## config.mk

```make
export PLATFORM = asap7
export DESIGN_NAME = fprnd_sched
export DESIGN_NICKNAME = d
export VERILOG_FILES = /design/src/rtl/fp_pkg.sv /design/src/rtl/fprnd.sv /design/src/rtl/rr_arb2.sv /design/src/rtl/fprnd_sched.sv
export SDC_FILE = /design/constraint.sdc
export NUM_CORES = 1
export LEC_CHECK = 0
export BUFFER_PORTS_ARGS = -buffer_cell BUFx4_ASAP7_75t_R
export CELL_PAD_IN_SITES_DETAIL_PLACEMENT = 1
export CELL_PAD_IN_SITES_GLOBAL_PLACEMENT = 1
export CORE_MARGIN = 1.2
export CORE_UTILIZATION = 40
export CORNER = WC
export CTS_BUF_LIST = BUFx8_ASAP7_75t_R
export CTS_CLUSTER_DIAMETER = 5
export DETAILED_ROUTE_END_ITERATION = 16
export GPL_TIMING_DRIVEN = 0
export PLACE_DENSITY_LB_ADDON = 0.05
export SYNTH_ARGS = -nofsm -noshare
export SYNTH_HDL_FRONTEND = slang
export SYNTH_SLANG_ARGS = --single-unit
```

## constraint.sdc

```tcl
# times in ps, capacitances in fF
create_clock -name clk -period 709 [get_ports clk]
set_clock_uncertainty 10 [all_clocks]
set_input_delay 212.7 -clock clk [delete_from_list [all_inputs] [get_ports clk]]
set_output_delay 212.7 -clock clk [all_outputs]
set_load 5 [all_outputs]
```

## src/rtl/fp_pkg.sv

```systemverilog
// Shared FP rounding types: format/rounding-mode encodings, default NaN and
// the request payload handed from the execution units to the rounder.
package fp_pkg;

  localparam logic [1:0] FMT_SNG = 2'd0;
  localparam logic [1:0] FMT_DBL = 2'd1;
  localparam logic [1:0] FMT_EXT = 2'd2;
  localparam logic [1:0] FMT_ILL = 2'd3;

  localparam logic [2:0] RM_RNE = 3'd0;
  localparam logic [2:0] RM_RTZ = 3'd1;
  localparam logic [2:0] RM_RDN = 3'd2;
  localparam logic [2:0] RM_RUP = 3'd3;
  localparam logic [2:0] RM_RMM = 3'd4;

  // Tag field is sized for the widest writeback tag any instance may carry.
  localparam int unsigned RND_TAG_W = 16;

  localparam logic [79:0] DEFAULT_NAN_EXT = 80'h7FFF_C000_0000_0000_0000;

  typedef struct packed {
    logic [80:0]          a;
    logic                 rbit;
    logic                 tail;
    logic                 rndbit;
    logic [2:0]           rmode;
    logic [1:0]           fmt_in;
    logic [1:0]           fmt_out;
    logic [RND_TAG_W-1:0] tag;
  } rnd_req_t;

endpackage

```

## src/rtl/fprnd.sv

```systemverilog
// Rounds an unrounded sign/exponent/65-bit mantissa to the narrower of the
// source and destination precisions, renormalising on mantissa carry-out.
module fprnd
  import fp_pkg::*;
(
  input  logic [80:0] A,
  input  logic        rbit,
  input  logic        tail,
  input  logic        rndbit,
  input  logic [2:0]  rmode,
  input  logic        isDBL,
  input  logic        isEXT,
  input  logic        toDBL,
  input  logic        toSNG,
  output logic [79:0] B
);

  logic        sign;
  logic [14:0] exp_in;
  logic [64:0] mant_in;
  logic        prec_sng;
  logic        prec_dbl;
  logic        inc;
  logic [64:0] ulp;
  logic [64:0] keep_mask;
  logic [65:0] sum;
  logic [63:0] mant_out;
  logic [14:0] exp_out;

  always_comb begin
    sign     = A[80];
    exp_in   = A[79:65];
    mant_in  = A[64:0];
    prec_sng = toSNG | (!isDBL & !isEXT);
    prec_dbl = !prec_sng & (toDBL | isDBL);

    // Unit in the last place of a 24/53/64-bit significand inside 64 bits.
    if (prec_sng) begin
      ulp = 65'd1 << 40;
    end else if (prec_dbl) begin
      ulp = 65'd1 << 11;
    end else begin
      ulp = 65'd1;
    end
    keep_mask = ~(ulp - 65'd1);

    case (rmode)
      RM_RTZ:  inc = 1'b0;
      RM_RDN:  inc = sign & (rbit | tail);
      RM_RUP:  inc = !sign & (rbit | tail);
      RM_RMM:  inc = rbit;
      default: inc = rbit & (tail | rndbit);
    endcase

    sum = {1'b0, mant_in & keep_mask} + (inc ? {1'b0, ulp} : 66'd0);

    if (sum[65]) begin
      mant_out = sum[65:2];
      exp_out  = exp_in + 15'd2;
    end else if (sum[64]) begin
      mant_out = sum[64:1];
      exp_out  = exp_in + 15'd1;
    end else begin
      mant_out = sum[63:0];
      exp_out  = exp_in;
    end

    B = {sign, exp_out, mant_out};
  end

endmodule

```

## src/rtl/rr_arb2.sv

```systemverilog
// Two-way round-robin arbiter; ptr holds the last granted index and only
// moves when a grant is issued (grants are only given to valid requesters).
module rr_arb2 #(
  parameter bit RST_PTR = 1'b1
) (
  input  logic       clk,
  input  logic       rst_n,
  input  logic       en,
  input  logic [1:0] vld,
  output logic [1:0] gnt
);

  logic ptr;

  always_comb begin
    gnt = 2'b00;
    if (en) begin
      case (vld)
        2'b01:   gnt = 2'b01;
        2'b10:   gnt = 2'b10;
        2'b11:   gnt = ptr ? 2'b01 : 2'b10;
        default: gnt = 2'b00;
      endcase
    end
  end

  always_ff @(posedge clk) begin
    if (!rst_n) begin
      ptr <= RST_PTR;
    end else if (|gnt) begin
      ptr <= gnt[1];
    end
  end

endmodule

```

## src/rtl/fprnd_sched.sv

```systemverilog
// Shares one fprnd rounder between the FADD (req 0) and FMUL (req 1) result
// paths through a two-stage valid/ready pipeline with round-robin arbitration.
module fprnd_sched
  import fp_pkg::*;
#(
  parameter int unsigned TAG_W   = 9,
  parameter bit          RST_PTR = 1'b1
) (
  input  logic                  clk,
  input  logic                  rst_n,
  input  logic                  flush,
  input  logic [1:0]            req_vld,
  output logic [1:0]            req_rdy,
  input  logic [1:0][80:0]      req_A,
  input  logic [1:0]            req_rbit,
  input  logic [1:0]            req_tail,
  input  logic [1:0]            req_rndbit,
  input  logic [1:0][2:0]       req_rmode,
  input  logic [1:0][1:0]       req_fmt_in,
  input  logic [1:0][1:0]       req_fmt_out,
  input  logic [1:0][TAG_W-1:0] req_tag,
  output logic                  out_vld,
  input  logic                  out_rdy,
  output logic [79:0]           out_res,
  output logic [TAG_W-1:0]      out_tag,
  output logic                  out_src,
  output logic                  out_inv
);

  logic       s1_vld;
  logic       s1_src;
  rnd_req_t   s1_req;
  logic       s2_vld;
  logic       s1_adv;
  logic       s2_adv;
  logic       arb_en;
  logic [1:0] gnt;
  logic       xfer;
  logic       sel_src;
  rnd_req_t   sel_req;
  logic       s1_inv;
  logic [79:0] rnd_b;

  assign s2_adv  = !s2_vld | out_rdy;
  assign s1_adv  = !s1_vld | s2_adv;
  // No grant while in reset or flushing, so flush wins over a new request.
  assign arb_en  = s1_adv & !flush & rst_n;
  assign req_rdy = gnt;
  assign xfer    = |gnt;
  assign sel_src = gnt[1];
  assign out_vld = s2_vld;

  rr_arb2 #(
    .RST_PTR (RST_PTR)
  ) u_arb (
    .clk   (clk),
    .rst_n (rst_n),
    .en    (arb_en),
    .vld   (req_vld),
    .gnt   (gnt)
  );

  always_comb begin
    sel_req         = '0;
    sel_req.a       = req_A[sel_src];
    sel_req.rbit    = req_rbit[sel_src];
    sel_req.tail    = req_tail[sel_src];
    sel_req.rndbit  = req_rndbit[sel_src];
    sel_req.rmode   = req_rmode[sel_src];
    sel_req.fmt_in  = req_fmt_in[sel_src];
    sel_req.fmt_out = req_fmt_out[sel_src];
    sel_req.tag     = RND_TAG_W'(req_tag[sel_src]);
  end

  // Operand stage.
  always_ff @(posedge clk) begin
    if (!rst_n) begin
      s1_vld <= 1'b0;
      s1_src <= 1'b0;
      s1_req <= '0;
    end else begin
      if (flush) begin
        s1_vld <= 1'b0;
      end else if (s1_adv) begin
        s1_vld <= xfer;
      end
      if (xfer) begin
        s1_req <= sel_req;
        s1_src <= sel_src;
      end
    end
  end

  assign s1_inv = (s1_req.fmt_in == FMT_ILL) | (s1_req.fmt_out == FMT_ILL);

  fprnd u_rnd (
    .A      (s1_req.a),
    .rbit   (s1_req.rbit),
    .tail   (s1_req.tail),
    .rndbit (s1_req.rndbit),
    .rmode  (s1_req.rmode),
    .isDBL  (s1_req.fmt_in == FMT_DBL),
    .isEXT  (s1_req.fmt_in == FMT_EXT),
    .toDBL  (s1_req.fmt_out == FMT_DBL),
    .toSNG  (s1_req.fmt_out == FMT_SNG),
    .B      (rnd_b)
  );

  // Result stage; holds everything while the writeback stalls.
  always_ff @(posedge clk) begin
    if (!rst_n) begin
      s2_vld  <= 1'b0;
      out_res <= '0;
      out_tag <= '0;
      out_src <= 1'b0;
      out_inv <= 1'b0;
    end else begin
      if (flush) begin
        s2_vld <= 1'b0;
      end else if (s2_adv) begin
        s2_vld <= s1_vld;
      end
      if (s2_adv) begin
        out_res <= s1_inv ? DEFAULT_NAN_EXT : rnd_b;
        out_tag <= TAG_W'(s1_req.tag);
        out_src <= s1_src;
        out_inv <= s1_inv;
      end
    end
  end

endmodule

```

## asap7_excerpts/config.mk

```make
# Excerpt of asap7/config.mk
# The design's config.mk overrides what is set with ?=.
export DONT_USE_CELLS          = *x1p*_ASAP7* *xp*_ASAP7*
export DONT_USE_CELLS          += SDF* ICG*
export IO_PLACER_H             ?= M4
export IO_PLACER_V             ?= M5
export MIN_ROUTING_LAYER       ?= M2
export MIN_CLK_ROUTING_LAYER   ?= M4
export MAX_ROUTING_LAYER       ?= M7
```

## asap7_excerpts/tech.lef

```lef
# Excerpt of asap7/lef/asap7_tech_1x_201209.lef
LAYER M2
  TYPE ROUTING ;
  DIRECTION HORIZONTAL ;
  WIDTH 0.018 ;
  PITCH 0.045 0.036 ;
END M2
LAYER M3
  TYPE ROUTING ;
  DIRECTION VERTICAL ;
  PITCH 0.036 ;
  WIDTH 0.018 ;
END M3
LAYER M4
  TYPE ROUTING ;
  DIRECTION HORIZONTAL ;
  PITCH 0.048 ;
  WIDTH 0.024 ;
END M4
LAYER M5
  TYPE ROUTING ;
  DIRECTION VERTICAL ;
  PITCH 0.048 ;
  WIDTH 0.024 ;
END M5
LAYER M6
  TYPE ROUTING ;
  DIRECTION HORIZONTAL ;
  PITCH 0.064 ;
  WIDTH 0.032 ;
END M6
LAYER M7
  TYPE ROUTING ;
  DIRECTION VERTICAL ;
  PITCH 0.064 ;
  WIDTH 0.032 ;
  TYPE ROUTING ;
  DIRECTION VERTICAL ;
END M7
# Excerpt of asap7/lef/asap7sc7p5t_28_R_1x_220121a.lef
SITE asap7sc7p5t
  CLASS CORE ;
  SIZE 0.054 BY 0.270 ;
END asap7sc7p5t
```

## asap7_excerpts/setRC.tcl

```tcl
# Excerpt of asap7/setRC.tcl
# Resistance in kohm and capacitance in fF, per um of wire. Final timing uses extracted values instead.
set_layer_rc -layer M2 -resistance 4.62311E-02 -capacitance 1.84542E-01
set_layer_rc -layer M3 -resistance 3.63251E-02 -capacitance 1.53955E-01
set_layer_rc -layer M4 -resistance 2.03083E-02 -capacitance 1.89434E-01
set_layer_rc -layer M5 -resistance 1.93005E-02 -capacitance 1.71593E-01
set_layer_rc -layer M6 -resistance 1.18619E-02 -capacitance 1.76146E-01
set_layer_rc -layer M7 -resistance 1.25311E-02 -capacitance 1.47030E-01
set_wire_rc -signal -resistance 3.23151E-02 -capacitance 1.73323E-01
set_wire_rc -clock -resistance 5.13971E-02 -capacitance 1.44549E-01
```

## asap7_excerpts/cells.lib

```liberty
/* Parts of the Liberty data used for synthesis and timing (excerpt, values as in the source). It
   holds, for a selection of cell families, the type with the most instances after synthesis of run
   1. It also covers part of the worst setup path after layout of run 1. Delay tables are given for
   some arcs of that path. Of an arc's conditions, only those that set its delay on the path are
   kept. All files have the units and conditions of the first. Other cells, attributes and tables
   are omitted. */
/* asap7/lib/NLDM/asap7sc7p5t_AO_RVT_SS_nldm_211120.lib.gz */
library (asap7sc7p5t_AO_RVT_SS_nldm_211120) {
  delay_model : table_lookup;
  capacitive_load_unit (1,ff);
  leakage_power_unit : "1pW";
  time_unit : "1ps";
  voltage_unit : "1V";
  nom_temperature : 100;
  nom_voltage : 0.63;
  operating_conditions (PVT_0P63V_100C) {
    process : 1;
    temperature : 100;
    voltage : 0.63;
  }
  lu_table_template (delay_template_7x7_x1) {
    variable_1 : input_net_transition;
    variable_2 : total_output_net_capacitance;
  }
  cell (AOI22x1_ASAP7_75t_R) {
    area : 0.1458;
    pin (Y) {
      direction : output;
      function : "(!A1 * !B1) + (!A1 * !B2) + (!A2 * !B1) + (!A2 * !B2)";
      max_capacitance : 46.08;
      timing () {
        related_pin : "B1";
        timing_sense : negative_unate;
        timing_type : combinational;
        when : "(!A1 * A2 * B2)";
        cell_rise (delay_template_7x7_x1) {
          index_1 ("5, 10, 20, 40, 80, 160, 320");
          index_2 ("0.72, 1.44, 2.88, 5.76, 11.52, 23.04, 46.08");
          values ( \
            "18.035, 22.641, 31.8014, 50.047, 86.5025, 159.339, 304.922", \
            "19.529, 24.1511, 33.3162, 51.5716, 88.0051, 160.867, 306.453", \
            "22.141, 26.7896, 35.9567, 54.2671, 90.6963, 163.615, 309.208", \
            "26.8379, 31.8662, 41.0859, 59.3682, 95.9309, 168.751, 314.319", \
            "33.1966, 39.2999, 50.3458, 69.6549, 106.224, 179.032, 324.694", \
            "41.3811, 49.3934, 62.8459, 86.4371, 126.414, 198.965, 344.865", \
            "52.4308, 62.7285, 80.1178, 109.982, 157.926, 239.971, 387.057" \
          );
        }
      }
    }
    pin (A1) {
      direction : input;
      capacitance : 0.987656;
    }
    pin (A2) {
      direction : input;
      capacitance : 1.12209;
    }
    pin (B1) {
      direction : input;
      capacitance : 0.901128;
    }
    pin (B2) {
      direction : input;
      capacitance : 1.03835;
    }
  }
}
/* asap7/lib/NLDM/asap7sc7p5t_INVBUF_RVT_SS_nldm_220122.lib.gz */
library (asap7sc7p5t_INVBUF_RVT_SS_nldm_211120) {
  lu_table_template (delay_template_7x7_x1) {
    variable_1 : input_net_transition;
    variable_2 : total_output_net_capacitance;
  }
  cell (BUFx2_ASAP7_75t_R) {
    area : 0.0729;
    leakage_power () {
      value : 1885.9;
    }
    pin (Y) {
      direction : output;
      function : "A";
      max_capacitance : 92.16;
    }
    pin (A) {
      direction : input;
      capacitance : 0.5065;
    }
  }
  cell (BUFx6f_ASAP7_75t_R) {
    area : 0.1458;
    pin (Y) {
      direction : output;
      function : "A";
      max_capacitance : 184.32;
      timing () {
        related_pin : "A";
        timing_sense : positive_unate;
        timing_type : combinational;
        cell_fall (delay_template_7x7_x1) {
          index_1 ("5, 10, 20, 40, 80, 160, 320");
          index_2 ("2.88, 5.76, 11.52, 23.04, 46.08, 92.16, 184.32");
          values ( \
            "23.4347, 26.8166, 32.4494, 42.4492, 61.4884, 99.0754, 174.014", \
            "25.3251, 28.6431, 34.2268, 44.2316, 63.2571, 100.827, 175.808", \
            "28.8082, 32.1925, 37.8381, 47.8333, 66.8814, 104.484, 179.415", \
            "35.6888, 39.0962, 44.7122, 54.6717, 73.7153, 111.175, 186.126", \
            "45.8207, 49.4843, 55.4354, 65.6246, 84.6795, 122.125, 197.015", \
            "59.1864, 63.2342, 69.599, 80.1976, 99.4632, 136.81, 211.456", \
            "76.2117, 80.7925, 87.8708, 99.0524, 118.571, 156.154, 230.7" \
          );
        }
      }
    }
    pin (A) {
      direction : input;
      capacitance : 1.11924;
    }
  }
  cell (INVx1_ASAP7_75t_R) {
    area : 0.04374;
    leakage_power () {
      value : 707.158;
    }
    pin (Y) {
      direction : output;
      function : "!A";
      max_capacitance : 46.08;
    }
    pin (A) {
      direction : input;
      capacitance : 0.578766;
    }
  }
}
/* asap7/lib/NLDM/asap7sc7p5t_OA_RVT_SS_nldm_211120.lib.gz */
library (asap7sc7p5t_OA_RVT_SS_nldm_211120) {
  cell (OA211x2_ASAP7_75t_R) {
    area : 0.11664;
    leakage_power () {
      value : 2244.72;
    }
    pin (Y) {
      direction : output;
      function : "(A1 * B * C) + (A2 * B * C)";
      max_capacitance : 92.16;
    }
    pin (A1) {
      direction : input;
      capacitance : 0.452518;
    }
    pin (A2) {
      direction : input;
      capacitance : 0.481403;
    }
    pin (B) {
      direction : input;
      capacitance : 0.364942;
    }
    pin (C) {
      direction : input;
      capacitance : 0.375156;
    }
  }
}
/* asap7/lib/NLDM/asap7sc7p5t_SEQ_RVT_SS_nldm_220123.lib */
library (asap7sc7p5t_SEQ_RVT_SS_nldm_220123) {
  cell (DFFHQNx1_ASAP7_75t_R) {
    area : 0.2916;
    leakage_power () {
      value : 3148.24;
    }
    pin (QN) {
      direction : output;
      function : "IQN";
      max_capacitance : 46.08;
    }
    pin (CLK) {
      direction : input;
      capacitance : 0.446638;
    }
    pin (D) {
      direction : input;
      capacitance : 0.524726;
    }
    ff (IQN,IQNN) {
      clocked_on : "CLK";
      next_state : "!D";
    }
  }
}
/* asap7/lib/NLDM/asap7sc7p5t_SIMPLE_RVT_SS_nldm_211120.lib.gz */
library (asap7sc7p5t_SIMPLE_RVT_SS_nldm_211120) {
  lu_table_template (delay_template_7x7_x1) {
    variable_1 : input_net_transition;
    variable_2 : total_output_net_capacitance;
  }
  cell (NOR2x1_ASAP7_75t_R) {
    area : 0.08748;
    leakage_power () {
      value : 1352.53;
    }
    pin (Y) {
      direction : output;
      function : "(!A * !B)";
      max_capacitance : 46.08;
    }
    pin (A) {
      direction : input;
      capacitance : 0.940205;
    }
    pin (B) {
      direction : input;
      capacitance : 0.955654;
    }
  }
  cell (OR3x1_ASAP7_75t_R) {
    area : 0.08748;
    pin (Y) {
      direction : output;
      function : "(A) + (B) + (C)";
      max_capacitance : 46.08;
      timing () {
        related_pin : "C";
        timing_sense : positive_unate;
        timing_type : combinational;
        cell_fall (delay_template_7x7_x1) {
          index_1 ("5, 10, 20, 40, 80, 160, 320");
          index_2 ("0.72, 1.44, 2.88, 5.76, 11.52, 23.04, 46.08");
          values ( \
            "43.1336, 48.6578, 57.6897, 73.1781, 101.795, 157.706, 269.092", \
            "44.2832, 49.8127, 58.8612, 74.3498, 102.966, 158.86, 270.26", \
            "46.2898, 51.8108, 60.8392, 76.32, 104.954, 160.882, 272.265", \
            "49.9615, 55.4759, 64.4735, 79.9924, 108.598, 164.506, 275.89", \
            "55.8616, 61.5917, 70.8082, 86.4769, 115.17, 171.063, 282.463", \
            "63.9555, 70.0792, 79.7669, 95.8531, 124.937, 181.136, 292.48", \
            "75.9836, 82.5547, 92.858, 109.67, 139.301, 195.703, 307.468" \
          );
        }
      }
    }
    pin (A) {
      direction : input;
      capacitance : 0.549179;
    }
    pin (B) {
      direction : input;
      capacitance : 0.510903;
    }
    pin (C) {
      direction : input;
      capacitance : 0.511424;
    }
  }
}
```

# After elaboration in Yosys (flattened, before gate mapping)
# Index checks and enable logic that the tools add are counted.
# Widths: inputs -> output; s select.
# word_totals
regBits	195
inputBits	206
out_inout_bits	94
elab_cells	88
# classes
n_addsub	4
reduce_logical	10
magnitude_cmp	1
n_eq_ne	12
n_mux	28
bitwise	17
# op_table
operator	count
$mux 81	2
$mux 65	2
$mux 64	2
$mux 80	1
$add 65x66->66	1
$and 65x65->65	1
$not 65->65	1
$sub 65x1->65 const B	1
$mux 15	2
$mux 9	2
$add 15x1->15 const B	1
$add 15x2->15 const B	1
$mux 12	1
$mux 2	6
$eq 2x2->1 const B	5
$and 1x1->1	7
$logic_not 1->1	7
$or 1x1->1	7
$eq 2x1->1 const B	3
$eq 3x2->1 const B	2
$mux 1	6
$mux 3	2
$pmux 2 s3	1
$pmux 1 s4	1
6 further kinds	7

# Longest topological paths before layout
# Gate-level depths: netlist of run 1.
# logic_depth
ltp_word	15
ltp_mapped	14
mapped_depth_nobuf	10

# Hierarchy
# From an unflattened synthesis of run 1, not the netlist that was laid out.
# unflattened
hier_cells	1751
hier_area_um2	199.702
# modules_own_cells
module	area_each_um2	n_inst	cells_per_inst
fprnd_sched	136.673	1	1148
fprnd	61.746	1	593
rr_arb2	1.283	1	10

# Worst setup path before layout of run 1
# No wires, ideal clock.
# synth_timing
path_type	register to register
start	reg s1_req[52] in the netlist's numbering
end	reg out_res[52]
stages_incl_launch_ff	13
period_less_slack_ps	732.5
arrival_time_ps	695.6
path_slack_ps	-23.5
required_ps	672.2
setup_ps	26.8
path_cell_list	DFFHQNx1 > OR4x1 > OR4x1 > OR4x1 > OR3x1 > OA33x2 > OA21x2 > BUFx6f > OR3x1 > XOR2x2 > AND2x2 > OA211x2 > BUFx6f
# synth_via
elab_chain_len	5
# synth_rtl
element	line_no	source
from (decl)	fprnd_sched.sv:32	rnd_req_t s1_req;
from (signal assigned)	fprnd_sched.sv:88	s1_req <= sel_req;
$and 65x65->65 (*)	fprnd.sv:55	sum = {1'b0, mant_in & keep_mask} + (inc ? {1'b0, ulp} : 66'd0);
$add 65x66->66 (*)	fprnd.sv:55	
$mux 64	fprnd.sv:60	end else if (sum[64]) begin
$mux 64 (*)	fprnd.sv:57	if (sum[65]) begin
$mux 80 (*)	fprnd_sched.sv:124	out_res <= s1_inv ? DEFAULT_NAN_EXT : rnd_b;
to (signal assigned)	fprnd_sched.sv:124	
to (decl)	fprnd_sched.sv:24	output logic [79:0] out_res,
# Every way passes the cells marked *; elsewhere a longest branch is shown, timed or not.
# A chain may end at the register's enable or synchronous reset.

# Final worst setup path of run 1
# layout_timing
start	reg s1_req[82] in the netlist's numbering
end	reg out_res[1]
# The elaborated chain is that of the path after synthesis.

# The excerpt's cells in the synthesized netlist of run 1
# synth_cells_by_type
lib_cell	count	area_um2
BUFx2	253	18.444
DFFHQNx1	195	56.862
OA211x2	141	16.446
INVx1	120	5.249
NOR2x1	116	10.148
OR3x1	79	6.911
BUFx6f	5	0.729
AOI22x1	2	0.292
types not in the excerpt (28)	606	70.392
all cells	1517	185.472

# Worst setup path after layout of run 1, arc by arc
# Extracted parasitics: loads include the wires, and delays are computed at the effective capacitance, not at the whole load.
# layout_launch
path_type	register to register
launch_clk_at_ps	100.2
# layout_arcs
lib_cell	arc	edges	wire_delay_in_ps	input_slew_ps	output_load_fF	arc_delay_ps	out_arrival_ps
DFFHQNx1	CLK to QN	rise to fall	0.0	29.1	1.16	82.5	182.7
BUFx6f	A to Y	fall to fall	0.1	36.0	6.35	37.7	220.5
OR4x1	A to Y	fall to fall	1.5	19.9	1.55	59.4	281.4
OR3x1	C to Y	fall to fall	0.1	31.7	1.38	53.4	334.9
OR2x2	B to Y	fall to fall	0.1	26.2	2.71	45.1	380.1
OR3x1	C to Y	fall to fall	0.6	24.9	2.20	57.3	438.0
OR4x1	D to Y	fall to fall	0.4	35.5	0.66	61.6	500.0
OR3x1	C to Y	fall to fall	0.1	21.4	3.24	62.8	562.8
AOI22x1	B1 to Y	fall to rise	0.5	45.2	5.56	59.1	622.5
BUFx6f	A to Y	rise to rise	0.7	96.3	9.19	52.3	675.4
BUFx12f	A to Y	rise to rise	1.1	31.4	11.23	33.2	709.8
AND3x1	C to Y	rise to rise	1.4	22.3	0.59	36.8	748.0
OA21x2	A2 to Y	rise to rise	0.0	19.1	0.64	30.9	779.0
OA21x2	A2 to Y	rise to rise	0.0	14.8	0.60	29.3	808.4
# layout_path_end
arrival_time_ps	808.4
required_ps	778.4
path_slack_ps	-30.0

==> key figures, run 1 <==
Placement
  – Dpl cells: 1974
  – Gpl congestion: 0.587
  – Pre-CTS WS: -142 ps
  – # port buffers: around 300
  – Placed cell area: about 220 µm²
  – Detail Placement HPWL: 4780 µm

Floorplanning
  – Total die area: 573 µm²
  – Row cnt: between 70 and 80
  – Chip width: between 20 and 25 µm
  – Top Ports: 300
  – Core ar.: about 460 µm²
  – Initial core utilization: 0.406
  – Die H: 23.9 µm

Worst setup path
  – Critical path class: reg2reg
  – Critical path data arrival time: approximately 800 ps
  – Worst Reg-to-Reg Cells: 13
  – CP Max Fanout: 10
  – CP max-delay cell: DFFHQNx1
  – RR Endpoint: out_res[1]
  – Reg2reg setup slack: -30 ps
  – Worst path cell trace: BUFx6f, OR4x1, OR3x1, OR2x2, OR3x1, OR4x1, OR3x1, AOI22x1, BUFx6f, BUFx12f, AND3x1, OA21x2, OA21x2
  – Worst r2r src: s1_req[82]
  – Crit. End Element: flop
  – CP Launch Type: flop
  – CP delay by family, top: simple AND/OR/NAND/NOR gates
  – Crit-path most repeated cell: OR3x1
  – Data required, critical path: roughly 800 ps
  – CP Buf/Inv Count: 3
  – Crit-path max cell delay: between 80 and 90 ps

Drt
  – Routed Antenna Nets: 0
  – Routed WL: approximately 6400 µm
  – Via count: 16400
  – DRC: 0
  – DRT Pass-1 Iters: 4
  – DR vias/cell: 7.94
  – DR iter-0 viols: around 460
  – DR WL/cell: 3.08 µm

Finish
  – # fillers: 3247
  – Fin util: 0.512
  – Antenna cells: 0
  – Share of cells above drive strength 1: 0.559
  – Area Growth Syn to Fin: 26.3%
  – Layout Nets: about 2100
  – Post-layout instance area: 234 µm²
  – Fin cells: a little over 2000

Outcome
  – Status: complete, but fails checks
  – Failing checks: negative setup slack

STA
  – Max Freq: 1.35 GHz
  – Unrepaired setup endpoints after global routing: yes
  – Count of final hold-check violations: 0
  – Fin crit share: 1.04
  – Rel. slew slack: 0.522
  – Final number of max-transition violations: 0
  – Minimum clock period: 739 ps
  – Worst slew pin tran: roughly 150 ps
  – # setup viols final: 57
  – Setup slack after layout: -30.0 ps

Synthesis
  – Gate Count Post-Synth: between 1500 and 2000
  – Mapped Nets: 1723
  – XOR/XNOR share of the synthesized area: 0.0485
  – Simple-gate portion of the synthesized area: 0.208
  – Ys flop type: DFFHQNx1
  – Synth Register Bits: between 150 and 200
  – Avg Cell Area, Syn: 0.122 µm²
  – Post-synthesis adder-cell area fraction: 0
  – Synth async-reset ratio: 0
  – Post-synthesis sequential area ratio: 0.307
  – Synth warnings: 1
  – Largest family of logic cells by synthesized area: compound AO/OA/AOI/OAI gates
  – Fraction of the mapped netlist area in compound gates: 0.300
  – Synthesized cell area: between 150 and 200 µm²
  – Unique cell type count in the Yosys netlist: 36

Clocking
  – CTS Sinks: about 200
  – Clock Path Buffers: 2
  – Worst-Skew Late Latency: between 100 and 150 ps
  – Reg clk slew, reported paths: just under 30 ps
  – CTS Hold Bufs: 0
  – CTS tree: built
  – CTS Buf Count: 17
  – H-tree Lvls: 4
  – CTS Root Cell: BUFx8

Worst hold path
  – Hold path cells: 1
  – Hold Path End: out_res[38]
  – Hold path start: out_res[38]
  – Worst hold path class: reg2reg

Global routing
  – Vias in the first global route: approximately 15000
  – First-pass GRT wire length: between 9000 and 10000 µm
  – Gr usage total: 0.131
  – Total gr overflow: 0
  – Largest net degree at the start of global routing: 20

Run
  – MaxCap Viol Count: 0

Power and ir drop
  – Cell Pwr Density: about 2700 nW/µm²
  – P_leak: ~3.6 µW
  – Max IR drop VDD: 1.63 mV
-- logic make-up after synthesis --
group	Yosys count
AO/OA/AOI/OAI	455
AND/OR/NAND/NOR	422
buffers and inverters	389
flip-flops	195
XOR/XNOR	56
-- synth_stat cells (3+ instances only) --
library cell,instances,area (µm²)
BUFx2,253,18.4
DFFHQNx1,195,56.9
OA211x2,141,16.4
INVx1,120,5.25
NOR2x1,116,10.1
AO221x1,105,15.3
OA21x2,79,8.06
OR3x1,79,6.91
AND2x2,62,5.42
AO21x1,45,3.94
OR2x2,40,3.50
NAND2x1,37,3.24
OR4x1,37,3.78
XNOR2x2,31,4.97
AO32x1,24,2.80
XOR2x2,24,3.85
AND3x1,23,2.01
OR5x1,15,1.75
OAI21x1,14,1.63
AOI21x1,11,1.28
BUFx3,11,0.962
NOR3x1,9,1.44
AOI211x1,8,1.40
OA33x2,6,0.875
AO22x1,5,0.656
BUFx6f,5,0.729
OA31x2,5,1.09
OAI22x1,4,0.583
AND4x1,3,0.306
-- metal layers --
metal | GRT usage | vias to the layer above | wire length (µm)
M1 | - | 6061 | -
M2 | 0.304 | 9075 | 2540
M3 | 0.258 | 1024 | 2920
M5 | 0.0372 | 4 | 253
M6 | 0 | 2 | 0
M7 | 0 | - | 0
M4 | 0.0419 | 214 | 648
-- area by class of cell --
type / instances / area [µm²] / share of cell area
clock inverter: 9 / 0.642 / 0.00274
multi-input combinational: 933 / 104 / 0.445
timing repair buffer: 382 / 38.2 / 0.163
sequential: 195 / 56.9 / 0.243
clock buffer: 22 / 3.85 / 0.0164
tap: 158 / 4.61 / 0.0197
buffer: 243 / 20.5 / 0.0873
inverter: 120 / 5.35 / 0.0228
-- cell usage in the layout, fill, tap and decap left out, drive strengths merged, types with 45 or more instances in the layout --
| cell | Yosys | layout |
|---|---|---|
| OA21 | 79 | 79 |
| OR3 | 79 | 79 |
| AO221 | 105 | 105 |
| BUF | 269 | 647 |
| NOR2 | 116 | 116 |
| OA211 | 141 | 141 |
| AND2 | 62 | 62 |
| DFFHQN | 195 | 195 |
| AO21 | 45 | 45 |
| INV | 120 | 129 |
-- worst max-delay path by stage --
stage,start,end,slack [ps],depth (start not counted)
after floorplan,s1_req[18],out_res[52],-15,12
after global placement,rst_n,req_rdy[0],-144,8
after detailed placement,rst_n,req_rdy[0],-142,8
after CTS,s1_req[20],out_res[1],-22,13
after global routing,s1_req[18],out_res[49],-41,14
final,s1_req[82],out_res[1],-30,13
-- flip-flops by register name, indices dropped and copies added, names as in the netlist --
| register | cells |
|---|---|
| out_src | 1 |
| s1_req | 100 |
| s1_vld | 1 |
| out_inv | 1 |
| s1_src | 1 |
| u_arb.ptr | 1 |
| out_res | 80 |
| out_vld | 1 |
| out_tag | 9 |
-- power breakdown --
part | switching (µW) | internal (µW)
clock | 92.3 | 85.5
sequential | 10.7 | 275
combinational | 67.7 | 87.2
-- metrics by stage --
step / TNS, ps / hold slack, ps / power [µW]
global placement: -9702 / 68.0 / 443
floorplan: -29.3 / 64.3 / 392
finish: -753 / 67.4 / 622
CTS: -548 / 67.8 / 622
global route: -1511 / 70.6 / 640
detailed placement: -9554 / 67.7 / 443
-- repair_timing --
item / CTS / global route
setup endpoints to repair: 80 / 80
setup buffers: 57 / 20
gates cloned: 5 / 1
pin swaps: 73 / 52
gates resized for setup: 95 / 32
(Power assumes the default switching activity.)
==> run 2: changes to the inputs <==
CORE_UTILIZATION = 39   (was 40)
CTS_BUF_LIST = BUFx16f_ASAP7_75t_R   (was BUFx8_ASAP7_75t_R)
==> run 2 against run 1 <==
Against the previous run:
- via count is 1.5% higher
- the run still ends with negative setup slack unresolved
- sequential cell count stayed put
- cell count is 1.8% higher
- critical endpoint is now out_res[18]
==> key figures, run 2 (same netlist as run 1, synthesis figures left out) <==
Finish
  – Fin cells: 2099 (+1.8%)
  – Antenna cells: 0 (unchanged)
  – Top reg by flops: s1_req
  – Number of flip-flops in the largest register: 100 (unchanged)
  – Area Growth Syn to Fin: 28.8%
  – Largest regs: s1_req: 100 flops, out_res: 80 flops, out_tag: 9 flops
  – Most frequent cells in the layout: BUFx4 (298), BUFx2 (291), DFFHQNx1 (195)
  – Share of cells above drive strength 1: 0.566 (+0.00692)
  – Fin util: 0.508 (-0.00398)
  – Layout Nets: 2132 (+1.6%)
  – Commonest non-fill, non-tap cell in the layout: BUFx4
  – Post-layout instance area: 239 µm² (+2.0%)
  – # fillers: 3305 (+1.8%)

Global routing
  – Vias in the first global route: 15100 (-1.5%)
  – First-pass GRT wire length: 9150 µm (+1.4%)
  – Gr usage total: 0.129 (-0.00223)
  – Largest net degree at the start of global routing: 20 (unchanged)
  – Total gr overflow: 0 (unchanged)

Floorplanning
  – Top Ports: 300 (unchanged)
  – Row cnt: 80 (+1.3%)
  – Core ar.: 470 µm² (+2.8%)
  – Chip width: 24.2 µm (+1.1%)
  – Total die area: 586 µm² (+2.3%)
  – Initial core utilization: 0.395 (-0.0110)
  – Die H: 24.2 µm (+1.1%)

Outcome
  – Failing checks: negative setup slack
  – Status: complete, but fails checks

Clocking
  – CTS Buf Count: 17 (unchanged)
  – Reg clk slew, reported paths: 18 ps (-11 ps)
  – CTS Root Cell: BUFx16f
  – CTS Sinks: 195 (unchanged)
  – Clock Path Buffers: 2 (unchanged)
  – CTS tree: built
  – Worst-Skew Late Latency: 90 ps (-11 ps)
  – H-tree Lvls: 4 (unchanged)

Drt
  – DRC: 0 (unchanged)
  – Routed wl M3: 2930 µm (about the same)
  – M4 wire len: 575 µm (-11%)
  – DR WL/cell: 3.08 µm (about the same)
  – DR iter-0 viols: 537 (+16%)
  – Sum of routed wire segments on M2: 2700 µm (+6.7%)
  – DR vias/cell: 7.92 (-0.31%)
  – Routed Antenna Nets: 0 (unchanged)
  – DRT Pass-1 Iters: 4 (unchanged)
  – Routed WL: 6470 µm (+1.7%)
  – Via count: 16600 (+1.5%)

Worst setup path
  – CP max-delay cell: DFFHQNx1
  – WP depth: 12 (-1)
  – Data required, critical path: 780 ps (+2 ps)
  – CP Buf/Inv Count: 3 (unchanged)
  – Worst Reg-to-Reg Cells: 12 (-1)
  – Crit-path max cell delay: 98 ps (+16 ps)
  – Critical path class: reg2reg
  – CP Max Fanout: 10 (unchanged)
  – Worst path cell trace: XNOR2x1, OR4x1, BUFx3, OR3x1, OR4x1, OR3x1, AO22x2, BUFx6f, BUFx12f, AO21x1, OA211x2, OA21x2
  – Critical path data arrival time: 809 ps (about the same)
  – CP Launch Type: flop
  – Crit. End Element: flop
  – CP delay by family, top: simple AND/OR/NAND/NOR gates

Placement
  – # port buffers: 299 (unchanged)
  – Gpl congestion: 0.588 (+0.10%)
  – Dpl cells: 1976 (+0.10%)
  – Placed cell area: 221 µm² (about the same)
  – Detail Placement HPWL: 4820 µm (+0.97%)

STA
  – Setup slack after layout: -28.7 ps (+1.33 ps)
  – Final number of max-transition violations: 0 (unchanged)
  – Max Freq: 1.36 GHz (+0.18%)
  – # setup viols final: 61 (+7.0%)
  – Count of final hold-check violations: 0 (unchanged)
  – Minimum clock period: 738 ps (-1.33 ps)
  – Worst slew pin tran: 144 ps (-9.50 ps)
  – Rel. slew slack: 0.552 (+0.0297)
  – Unrepaired setup endpoints after global routing: yes
  – Fin crit share: 1.04 (-0.00187)

Worst hold path
  – Worst hold path class: reg2reg
  – Hold path cells: 1 (unchanged)

Power and ir drop
  – Cell Pwr Density: 2900 nW/µm² (+9.3%)
  – Max IR drop VDD: 2.65 mV (+63%)
  – Power, Total: 694 µW (+12%)
  – P_leak: 3.69 µW (+3.0%)

Run
  – MaxCap Viol Count: 0 (unchanged)
[run 2: cell type report]
cell class | count | area, µm² | area share
Buffer | 244 | 20.2 | 0.0845
Clock buffer | 18 | 5.77 | 0.0242
Clock inverter | 14 | 0.875 | 0.00366
Inverter | 120 | 5.32 | 0.0223
Multi-Input combinational cell | 933 | 104 | 0.436
Sequential cell | 195 | 56.9 | 0.238
Tap cell | 160 | 4.67 | 0.0195
Timing Repair Buffer | 415 | 41.1 | 0.172
[run 2: what timing repair did]
action                     4_1_cts  5_1_grt
setup buffers                   57       50
cloned                           5        4
resized for setup               81       49
setup endpoints to repair       80       80
hold buffers                     0        0
pin swaps                       70       72
[run 2: worst register-to-register path: stages (launching register included)]
cell and delay, ps:
DFFHQNx1 98, XNOR2x1 61, OR4x1 78, BUFx3 35, OR3x1 53, OR4x1 61
OR3x1 69, AO22x2 63, BUFx6f 42, BUFx12f 35, AO21x1 36, OA211x2 54
OA21x2 38
[run 2: final timing paths]
check | start | end | slack [ps]
worst max-delay path | s1_req[18] | out_res[18] | -29
worst min-delay path | out_res[32] | out_res[32] | 77
worst max register to register | s1_req[18] | out_res[18] | -29
worst min register to register | out_res[32] | out_res[32] | 77
[run 2: metal layers]
metal / global-route usage / vias up / part of all wire
M4: 0.0383 / 218 / 0.089
M2: 0.309 / 9196 / 0.42
M6: 0 / 0 / 0
M7: 0 / - / 0
M1: - / 6130 / -
M5: 0.0389 / 0 / 0.041
M3: 0.245 / 1079 / 0.45
[run 2: power by group]
part	internal, µW	switching (µW)	leakage [µW]
sequential	277	11.0	0.512
combinational	88.5	68.4	3.04
clock	140	105	0.139
total	506	184	3.69
[run 2: per-stage QoR]
stage	hold WS [ps]	worst slack [ps]	TNS, ps
detailed placement	75.8	-119	-9847
global placement	77.8	-121	-10039
global route	79.0	-33.8	-1316
finish	77.3	-28.7	-806
floorplan	64.3	-15.3	-29.3
CTS	77.6	-26.2	-952
==> run 3: changes to the inputs <==
REMOVE_ABC_BUFFERS = 1   (was not set)
==> run 3 against run 2 <==
Against the previous run:
- the flow still finishes with violations (negative setup slack)
- sequential power is essentially flat
- core utilization is 0.34 points lower
- register-to-register slack got worse by 11 ps
- hold slack got worse by 10 ps
- global-route usage is 0.93 points lower
- first-iteration DRC count decreased by 3.4%
- via count shrank 7.0%
==> key figures, run 3 (same netlist as run 1, synthesis figures left out) <==
Outcome
  – Status: complete, but fails checks
  – Failing checks: negative setup slack

Drt
  – Routed WL: 5910 µm (-8.6%)
  – Via count: 15500 (-7.0%)
  – DRC: 0 (unchanged)
  – DR iter-0 viols: 519 (-3.4%)
  – Routed Antenna Nets: 0 (unchanged)
  – DR vias/cell: 7.96 (+0.53%)
  – DR WL/cell: 3.05 µm (-1.2%)
  – DRT Pass-1 Iters: 5 (+1)

Worst hold path
  – Worst hold path class: reg2reg
  – Hold path start: out_res[37]
  – Hold path cells: 1 (unchanged)

Worst setup path
  – CP Launch Type: flop
  – Worst Reg-to-Reg Cells: 14 (+2)
  – Critical path class: reg2reg
  – Data required, critical path: 766 ps (-15 ps)
  – Crit. End Element: flop
  – Critical path data arrival time: 806 ps (-3 ps)
  – Worst r2r src: s1_req[19]
  – CP Max Fanout: 6 (-4)
  – CP startpoint: s1_req[19]

STA
  – Fin crit share: 1.06 (+0.0160)
  – Worst slew pin tran: 215 ps (+72.0 ps)
  – # setup viols final: 71 (+16%)
  – Rel. slew slack: 0.327 (-0.225)
  – Count of final hold-check violations: 0 (unchanged)
  – Max Freq: 1.34 GHz (-1.5%)
  – Unrepaired setup endpoints after global routing: yes
  – Final number of max-transition violations: 0 (unchanged)
  – Minimum clock period: 749 ps (+11.3 ps)
  – Setup slack after layout: -40.0 ps (-11.3 ps)

Global routing
  – Gr usage total: 0.120 (-0.00934)
  – Total gr overflow: 0 (unchanged)
  – First-pass GRT wire length: 8610 µm (-5.9%)
  – Largest net degree at the start of global routing: 50 (+150%)
  – Vias in the first global route: 14600 (-3.4%)

Power and ir drop
  – P_leak: 3.76 µW (+2.0%)
  – Cell Pwr Density: 3020 nW/µm² (+3.8%)
  – Max IR drop VDD: 2.41 mV (-9.1%)

Finish
  – Top reg by flops: s1_req
  – Area Growth Syn to Fin: 28.0%
  – Layout Nets: 1974 (-7.4%)
  – Most frequent cells in the layout: BUFx4 (295), DFFHQNx1 (194), OA211x2 (141)
  – Largest regs: s1_req: 100 flops, out_res: 80 flops, out_tag: 9 flops
  – Fin util: 0.505 (-0.00338)
  – Number of flip-flops in the largest register: 100 (unchanged)
  – Antenna cells: 0 (unchanged)
  – Fin cells: 1941 (-7.5%)
  – Commonest non-fill, non-tap cell in the layout: BUFx4
  – Share of cells above drive strength 1: 0.533 (-0.0329)

Floorplanning
  – Top Ports: 300 (unchanged)
  – Initial core utilization: 0.395 (unchanged)
  – Row cnt: 80 (unchanged)
  – Total die area: 586 µm² (unchanged)
  – Core ar.: 470 µm² (unchanged)
  – Chip width: 24.2 µm (unchanged)
  – Die H: 24.2 µm (unchanged)

Clocking
  – Clock Path Buffers: 2 (unchanged)
  – CTS Root Cell: BUFx16f
  – CTS tree: built
  – H-tree Lvls: 4 (unchanged)
  – CTS Hold Bufs: 0 (unchanged)
  – CTS Buf Count: 17 (unchanged)
  – Reg clk slew, reported paths: 21 ps (+3 ps)
  – Worst-Skew Late Latency: 91 ps (about the same)
  – CTS Sinks: 195 (unchanged)

Placement
  – Dpl cells: 1757 (-11%)
  – Gpl congestion: 0.548 (-6.8%)
  – # port buffers: 299 (unchanged)
  – Detail Placement HPWL: 4000 µm (-17%)

Run
  – MaxCap Viol Count: 0 (unchanged)
[run 3: cell count changes in the layout (fill, tap and decap cells not counted), moves of 4 or more]
cell | previous run | this run
BUFx16f | 18 | 27
BUFx12f | 8 | 24
INVx2 | 10 | 3
BUFx6f | 35 | 49
BUFx12 | 0 | 6
BUFx2 | 291 | 86
AND2x2 | 60 | 56
[run 3: critical path: stages (launching register included)]
cell      delay (ps)
DFFHQNx1          86
XNOR2x2           70
BUFx3             34
OR4x1             72
OR4x1             79
NOR3x1            28
AO31x2            42
AO21x2            40
BUFx6f            29
AO22x2            47
BUFx6f            43
BUFx6f            31
AND4x1            45
OA21x2            34
OA21x2            31
[run 3: final timing paths]
kind / to / slack, ps
hold reg to reg: out_res[37] / 67
setup / recovery: out_res[1] / -40
setup reg to reg: out_res[1] / -40
hold / removal: out_res[37] / 67
[run 3: power breakdown]
part           internal [µW]  leakage, µW  switching, µW
Combinational           89.6         3.09           62.9
Clock                    153        0.157            117
Sequential               277        0.512           12.3
Total                    519         3.76            193
[run 3: metal layers]
| layer | vias to the layer above | track usage | routed length, µm |
|---|---|---|---|
| M5 | 2 | 0.0466 | 325 |
| M2 | 8531 | 0.260 | 2290 |
| M1 | 5824 | - | - |
| M6 | 0 | 0 | 0 |
| M3 | 869 | 0.232 | 2740 |
| M4 | 227 | 0.0470 | 558 |
| M7 | - | 0 | 0 |
[run 3: area by class of cell]
| cell class | instances | area (µm²) |
|---|---|---|
| Sequential cell | 195 | 56.9 |
| Timing Repair Buffer | 498 | 56.8 |
| Multi-Input combinational cell | 936 | 105 |
| Clock buffer | 19 | 6.09 |
| Tap cell | 160 | 4.67 |
| Fill cell | 3139 | 233 |
| Inverter | 120 | 5.47 |
| Clock inverter | 13 | 2.36 |
[run 3: what timing repair did]
action                     4_1_cts  5_1_grt
gates cloned                    11        0
setup buffers                  119       29
pin swaps                       95       66
gates resized for setup        104       48
hold endpoints to repair         0        0
setup endpoints to repair      183      100
[run 3: stage by stage]
stage | power, µW | area, µm² | hold WS, ps | setup slack, ps | TNS (ps)
floorplan | 375 | 165 | 64.3 | -600 | -78343
global placement | 425 | 201 | 67.1 | -1227 | -157976
detailed placement | 433 | 210 | 67.1 | -363 | -35499
CTS | 716 | 234 | 67.5 | -38.8 | -1049
global route | 736 | 237 | 69.6 | -56.6 | -2549
finish | 716 | 237 | 67.2 | -40.0 | -1414
